--- src/rtl/multip_nch_pipe.sv ---
// rtl/multip_nch_pipe.sv - NCH-channel sign-magnitude fractional multiplier pipeline
//
// Multiplies one unsigned factor iF by NCH sign-magnitude gains and returns,
// per channel, the top DW-1 bits of the product with the gain's sign. Negative
// zero is folded to +0. The pipeline is LAT stages deep, uses a valid/ready
// handshake, and stalls as a whole while the output is held.
//
// Optional build macro: MULTIP_NCH_ROUND_EN
//   undefined : magnitude is the truncated top of the product
//   defined   : round-half-up on the first discarded bit, saturating
//
// Ports:
//   iClk    in   1        clock, rising edge
//   iRst    in   1        synchronous active-high reset
//   iValid  in   1        input word valid
//   oReady  out  1        input accepted this cycle when iValid is high
//   iF      in   FW       unsigned common factor
//   iG      in   NCH*GW   sign-magnitude gains, channel c at [c*GW +: GW]
//   iReady  in   1        downstream takes oX this cycle
//   oValid  out  1        oX holds a result
//   oX      out  NCH*DW   sign-magnitude results, channel c at [c*DW +: DW]
//   oBusy   out  1        some pipeline stage holds a valid word

module multip_nch_pipe #(
    parameter int NCH = 2,
    parameter int FW  = 17,
    parameter int GW  = 17,
    parameter int DW  = 16,
    parameter int LAT = 3
) (
    input  logic              iClk,
    input  logic              iRst,
    input  logic              iValid,
    output logic              oReady,
    input  logic [FW-1:0]     iF,
    input  logic [NCH*GW-1:0] iG,
    input  logic              iReady,
    output logic              oValid,
    output logic [NCH*DW-1:0] oX,
    output logic              oBusy
);

    localparam int PW = FW + GW - 1;

    // Product bits kept past stage 2: the magnitude field, plus the first
    // discarded bit when rounding is built in.
`ifdef MULTIP_NCH_ROUND_EN
    localparam int KW = DW;
`else
    localparam int KW = DW - 1;
`endif

    logic             stall;
    logic             adv;
    logic [LAT:1]     v_q;
    logic [LAT:1]     v_d;
    logic             busy_q;
    logic [FW-1:0]    f_q;
    logic [NCH*GW-1:0] g_q;
    logic [NCH*KW-1:0] top_c;
    logic [NCH-1:0]   sgn_c;
    logic [NCH*KW-1:0] fin_top;
    logic [NCH-1:0]   fin_sgn;

    // Top KW bits of the exact PW-bit product f*m.
    function automatic logic [KW-1:0] prod_top(input logic [FW-1:0] f,
                                               input logic [GW-2:0] m);
        return KW'(({{(PW-FW){1'b0}}, f} * {{FW{1'b0}}, m}) >> (PW - KW));
    endfunction

    // Final formatting: optional rounding, then -0 suppression.
    function automatic logic [DW-1:0] fmt_word(input logic [KW-1:0] t,
                                               input logic s);
        logic [DW-2:0] mag;
`ifdef MULTIP_NCH_ROUND_EN
        logic [DW-1:0] sum;
        sum = {1'b0, t[KW-1:1]} + {{(DW-1){1'b0}}, t[0]};
        mag = sum[DW-1] ? '1 : sum[DW-2:0];
`else
        mag = t;
`endif
        return {s & (mag != '0), mag};
    endfunction

    // Whole-pipe stall: nothing moves while a result waits for the consumer.
    assign stall  = v_q[LAT] & ~iReady;
    assign adv    = ~stall;
    assign oReady = ~stall;
    assign oValid = v_q[LAT];
    assign oBusy  = busy_q;

    always_comb begin
        v_d = v_q;
        if (adv) begin
            v_d[1] = iValid;
            for (int k = 2; k <= LAT; k++) begin
                v_d[k] = v_q[k-1];
            end
        end
    end

    always_ff @(posedge iClk) begin
        if (iRst) begin
            v_q    <= '0;
            busy_q <= 1'b0;
        end else begin
            v_q    <= v_d;
            busy_q <= |v_d;
        end
    end

    // Stage 1: operand registers, so iF/iG never reach oX combinationally.
    always_ff @(posedge iClk) begin
        if (iRst) begin
            f_q <= '0;
            g_q <= '0;
        end else if (adv && iValid) begin
            f_q <= iF;
            g_q <= iG;
        end
    end

    always_comb begin
        top_c = '0;
        sgn_c = '0;
        for (int c = 0; c < NCH; c++) begin
            top_c[c*KW +: KW] = prod_top(f_q, g_q[c*GW +: GW-1]);
            sgn_c[c]          = g_q[c*GW + GW - 1];
        end
    end

    // Stages 2..LAT-1 register and delay the product; with LAT=2 the product
    // feeds the output stage directly.
    if (LAT > 2) begin : g_dly
        logic [NCH*KW-1:0] top_q [2:LAT-1];
        logic [NCH-1:0]    sgn_q [2:LAT-1];

        always_ff @(posedge iClk) begin
            if (iRst) begin
                for (int k = 2; k <= LAT - 1; k++) begin
                    top_q[k] <= '0;
                    sgn_q[k] <= '0;
                end
            end else if (adv) begin
                top_q[2] <= top_c;
                sgn_q[2] <= sgn_c;
                for (int k = 3; k <= LAT - 1; k++) begin
                    top_q[k] <= top_q[k-1];
                    sgn_q[k] <= sgn_q[k-1];
                end
            end
        end

        assign fin_top = top_q[LAT-1];
        assign fin_sgn = sgn_q[LAT-1];
    end else begin : g_nodly
        assign fin_top = top_c;
        assign fin_sgn = sgn_c;
    end

    // Stage LAT: formatted, registered output; held while stalled.
    always_ff @(posedge iClk) begin
        if (iRst) begin
            oX <= '0;
        end else if (adv) begin
            for (int c = 0; c < NCH; c++) begin
                oX[c*DW +: DW] <= fmt_word(fin_top[c*KW +: KW], fin_sgn[c]);
            end
        end
    end

endmodule
--- config.mk ---
export PLATFORM = ihp-sg13g2
export DESIGN_NAME = multip_nch_pipe
export DESIGN_NICKNAME = d
export VERILOG_FILES = /design/src/rtl/multip_nch_pipe.sv
export SDC_FILE = /design/constraint.sdc
export NUM_CORES = 1
export LEC_CHECK = 0
export ABC_AREA = 1
export BUFFER_PORTS_ARGS = -buffer_cell sg13g2_buf_2
export CORE_UTILIZATION = 45
export DETAILED_ROUTE_END_ITERATION = 7
export GPL_TIMING_DRIVEN = 0
export PLACE_DENSITY_LB_ADDON = 0.2
export SETUP_SLACK_MARGIN = 0.02
export SYNTH_ARGS = -nofsm -noshare
export SYNTH_HDL_FRONTEND = slang
export SYNTH_SLANG_ARGS = --single-unit
--- constraint.sdc ---
create_clock -name iClk -period 9.05 [get_ports iClk]
set_input_delay 0.4525 -clock iClk [delete_from_list [all_inputs] [get_ports iClk]]
set_output_delay 0.4525 -clock iClk [all_outputs]
set_load 0.01 [all_outputs]
-- Word-level counts from Yosys, hierarchy flattened
Memories as Yosys holds them, arrays and structs flattened.
Cells that the tools add are included.
- flip-flop bits (word level): 87
- bits in latches: 0
- memory bits (writable): 32
- memory bits (read-only): 0
- output and inout port bits: 35
- logic and storage cells: 28
- memories: 2
- memories (memory ; depth ; bits a word ; read ports ; clocked after Yosys merged registers in ; write ports ; line ; text):
    g_dly.top_q ; 1 ; 30 ; 1 ; 0 ; 1 ; 135 ; logic [NCH*KW-1:0] top_q [2:LAT-1];
    g_dly.sgn_q ; 1 ; 2 ; 1 ; 0 ; 1 ; 136 ; logic [NCH-1:0] sgn_q [2:LAT-1];
- $add $sub $neg: 0
- $mul: 2
- div/mod/pow operators: 0
- magnitude comparators: 0
- eq/ne operators: 0
- shift operators: 0
- multiplexer cells: 8
- bitwise gates (word level): 7
- reduce and logical (&&, ||, !) cells: 4
- operators by type and width (kind ; number):
    17-bit by 16-bit multiplier with 33-bit output ; 2
    30-bit two-way mux ; 1
    15-bit nonzero test ; 2
    1-bit two-way mux ; 5
    1-bit AND ; 3
    3-bit two-way mux ; 1
    3-bit OR reduction ; 1
    2-bit two-way mux ; 1
    1-bit NOT ; 2
    1-bit bitwise OR ; 2
    1-bit logical AND ; 1

-- Depth between registers and ports, before layout
- depth in word-level cells: 6
- gate-level depth with buffers: 50
- depth with buffers taken out: 48

-- Worst setup path before layout
No wires, ideal clock.
- kind: reg-to-reg
- start: reg f_q[4]
- end: mem g_dly.top_q[2][29] in the netlist's numbering
- library setup time: 0.117 ns
- data arrival time: 3.393 ns
- data required time: 8.933 ns
- slack: 5.540 ns
- stages on the path, launching flop included: 34
- path through: dfrbpq_1 -> buf_16 -> buf_16 -> buf_16 -> buf_16 -> nand2_2 -> xor2_1 -> xor2_1 -> xor2_1 -> xor2_1 -> xnor2_1 -> xor2_1 -> xor2_1 -> xor2_1 -> xor2_1 -> xor2_1 -> xor2_1 -> xor2_1 -> nand2b_2 -> and2_2 -> nand3_1 -> nand2b_2 -> nand3_1 -> nand2_2 -> nand2_2 -> nand2_2 -> nand3_1 -> nand2_2 -> nand4_1 -> nand2_2 -> nand3_1 -> nand2_2 -> nand2_2 -> nand2_2
- longest elaborated chain between the ends: 2
- RTL lines (item ; line ; text):
    from (decl) ; 58 ; logic [FW-1:0] f_q;
    from (signal assigned) ; 118 ; f_q <= iF;
    17-bit by 16-bit multiplier with 33-bit output ; 68 ; return KW'(({{(PW-FW){1'b0}}, f} * {{FW{1'b0}}, m}) >> (PW - KW));
    30-bit two-way mux (no source line) ; n/a ;
    to (decl) ; 135 ;
No other way between the ends.

-- Worst setup path in the final report
Same ends and word-level chain as after synthesis.

==> flow_summary.ini <==
[clock_network]
clock_latency_ns = 0.31
cts_sinks = 119
htree_levels = 5
cts_made_buffers = 49
ctsResizeCount = 0
root_buffer = buf_16
postCtsSetupBuffers = 0
clk_pin_slew_ns = 0.02
tritoncts = done
cts-hold-fix-buffers = 0
cts_buffer_depth = 3

[worst_setup_path]
cp_slowest_cell = buf_1
worstPathArrival_ns = 5.50
crit_path_frequent_cell = xor2_1
worstSetupPathType = register to register
worst_setup_path_end_kind = register
max_stage_delay_ns = 0.37
startpoint = f_q[4]
cp_data_required_time_ns = 9.23
cp-start-kind = register
crit_fanout = 8
timing.rr.start = f_q[4]

[sta]
hold_viol_final = 0
rsz0062_at_grt = false
report.final.slew_viol_count = 0
finalCritPeriodShare_pct = 58.8
fin_tns_setup_ns = 0
max_freq_mhz = 188
setup_viol = 0
slew_headroom_pct = 81.8
drv_fanout = 1
fin_crit_ns = 5.32
clock_skew_ns = 0.0240
hold_ws_ns = 0.292
worst_pin_slew_ns = 0.457

[power_and_ir_drop]
pwr-share-seq_pct = 26.0
pwr-share-clk_pct = 33.3
pwr-share-comb_pct = 40.7
p_sw_mw = 1.04
finalPower_mw = 3.18
p_int_mw = 2.14
switching_share_pct = 32.6
power_density_nw_per_um2 = 65.5
leakagePower_nw = 3110
ir_drop_v = 0.00420

[run_status]
outcome = finished, violations left
violations = fanout limit

[hold_path]
hold_path_startpoint = oX[12]
hold_path.class = register to register

[drt]
route.metal4.wl_um = 7160
wl_um = 110000
highest_layer = Metal5
drt_iter0_drc = 1380
dr_total_vias = 25158
dr.pass1.iters = 5
drt-metal2-wl_um = 50900
via_per_inst = 5.59
wl_metal3_um = 51800
ant_nets = 0
avgRoutedWirePerCell_um = 24.5
drc = 0

[yosys]
syn_area_per_cell_um2 = 10.6
ys_ff_latch = 119
synth.most_common_cell = nand2_1
synthCells = 4101
ys_dominant_reg_cell = dfrbpq_1
ys.warnings.count = 1
ys_top_cells_by_count = nand2_1, inv_1, xnor2_1, xor2_1, nor2_1
synth.area.top_cells = nand2_1, xnor2_1, dfrbpq_1
synth_top_cell_by_area = nand2_1
yosysTopAreaCellShare_pct = 16.1
synth_area_um2 = 43600
synth-seq-area-share_pct = 13.4
yosysUniqueCellTypes = 35

[placed_design]
routabilityCongestion = 0.488
postPlaceCellArea_um2 = 46200
numPortBuffers = 88
dp_hpwl_um = 95500

[grt]
grt_pass1_vias = 24145
grt-ovfl-total = 0
grt_antenna_before_repair = 0
grtUsageTotal_pct = 11.9
grt_max_degree = 17
grt_pass1_wl_um = 164000

[floorplan]
die_h_um = 346
die_area_um2 = 120000
core_um2 = 95100
ioPinCount = 90
taps = 0
fp-row-count = 81
die_w_um = 346
start_util_pct = 45.8

[final_layout]
area_growth_pct = 11.3
antenna_cells = 0
nets = 4552
final_area_um2 = 48500
seqCellArea_um2 = 5830
fillCellCount = 5996
multiInputGateArea_um2 = 32400
drive_above_1_share_pct = 6.82

[flow_run]
maxCapViolations = 0
## power groups by stage
stage               clock network (mW)  registers, mW  logic [mW]
global route                      1.10          0.831        1.42
finish                            1.06          0.825        1.29
detailed placement                   0          0.830        1.28
CTS                               1.07          0.826        1.28
floorplan                            0          0.822        1.01
global placement                     0          0.828        1.22
## stage by stage
stage / instances / worst slack, ns / utilization, %
after floorplan: 4219 / 5.54 / -
after global placement: 4307 / 5.01 / 47.6
after detailed placement: 4446 / 3.81 / 48.6
after CTS: 4504 / 3.85 / 51.0
after global routing: 4504 / 3.30 / 51.0
final: 4504 / 3.73 / 51.0
## critical path: cells and delay by family (launching register included)
kind                   cells  cell delay (ns)
buffers and inverters      7             1.50
XOR/XNOR                  12             1.94
AND/OR/NAND/NOR           17             1.55
flip-flops                 1             0.21
## logic make-up (layout without fill, tap and decap cells)
| logic type | Yosys count | after routing | synth area share, % |
|---|---|---|---|
| compound gates | 610 | 610 | 13.3 |
| xor+xnor | 821 | 821 | 27.4 |
| buf+inv | 691 | 976 | 12.2 |
| flops | 119 | 119 | 13.4 |
| other cells | 1 | 119 | 0.0167 |
| simple gates | 1859 | 1859 | 33.7 |
## sequential cells by signal, indices dropped and copies added, names as in the netlist
signal	flops
v_q	3
oX	32
g_q	34
oBusy	1
f_q	17
g_dly.top_q	30
g_dly.sgn_q	2
## final timing paths
kind	endpoint	slack (ns)	depth (start not counted)
max reg2reg	g_dly.top_q[2][29]	3.73	36
min	oX[12]	0.29	2
max	g_dly.top_q[2][29]	3.73	36
min reg2reg	oX[12]	0.29	2
## layer usage
| metal | vias up | global-route usage [%] |
|---|---|---|
| Metal1 | 13320 | - |
| Metal2 | 11040 | 26.7 |
| Metal3 | 768 | 20.7 |
| Metal4 | 30 | 0.543 |
| Metal5 | - | 0.0594 |
## cells in the final DEF (no fill, tap or decap), types with 138 or more instances in the layout
cell type	Yosys	routed
a21oi_1	325	325
buf_1	68	207
buf_2	61	149
inv_1	501	510
nand2_1	965	965
nand3_1	138	138
nor2_1	329	329
o21ai_1	194	194
xnor2_1	434	434
xor2_1	387	387
## cell type report
cell class / count / share of cell area, %
multi-input combinational: 3290 / 66.8
sequential: 119 / 12.0
inverter: 505 / 5.68
buffer: 186 / 5.30
clock buffer: 49 / 4.58
timing repair buffer: 227 / 3.73
tie: 119 / 1.78
clock inverter: 9 / 0.101
Power figures use the tool's default switching activity.
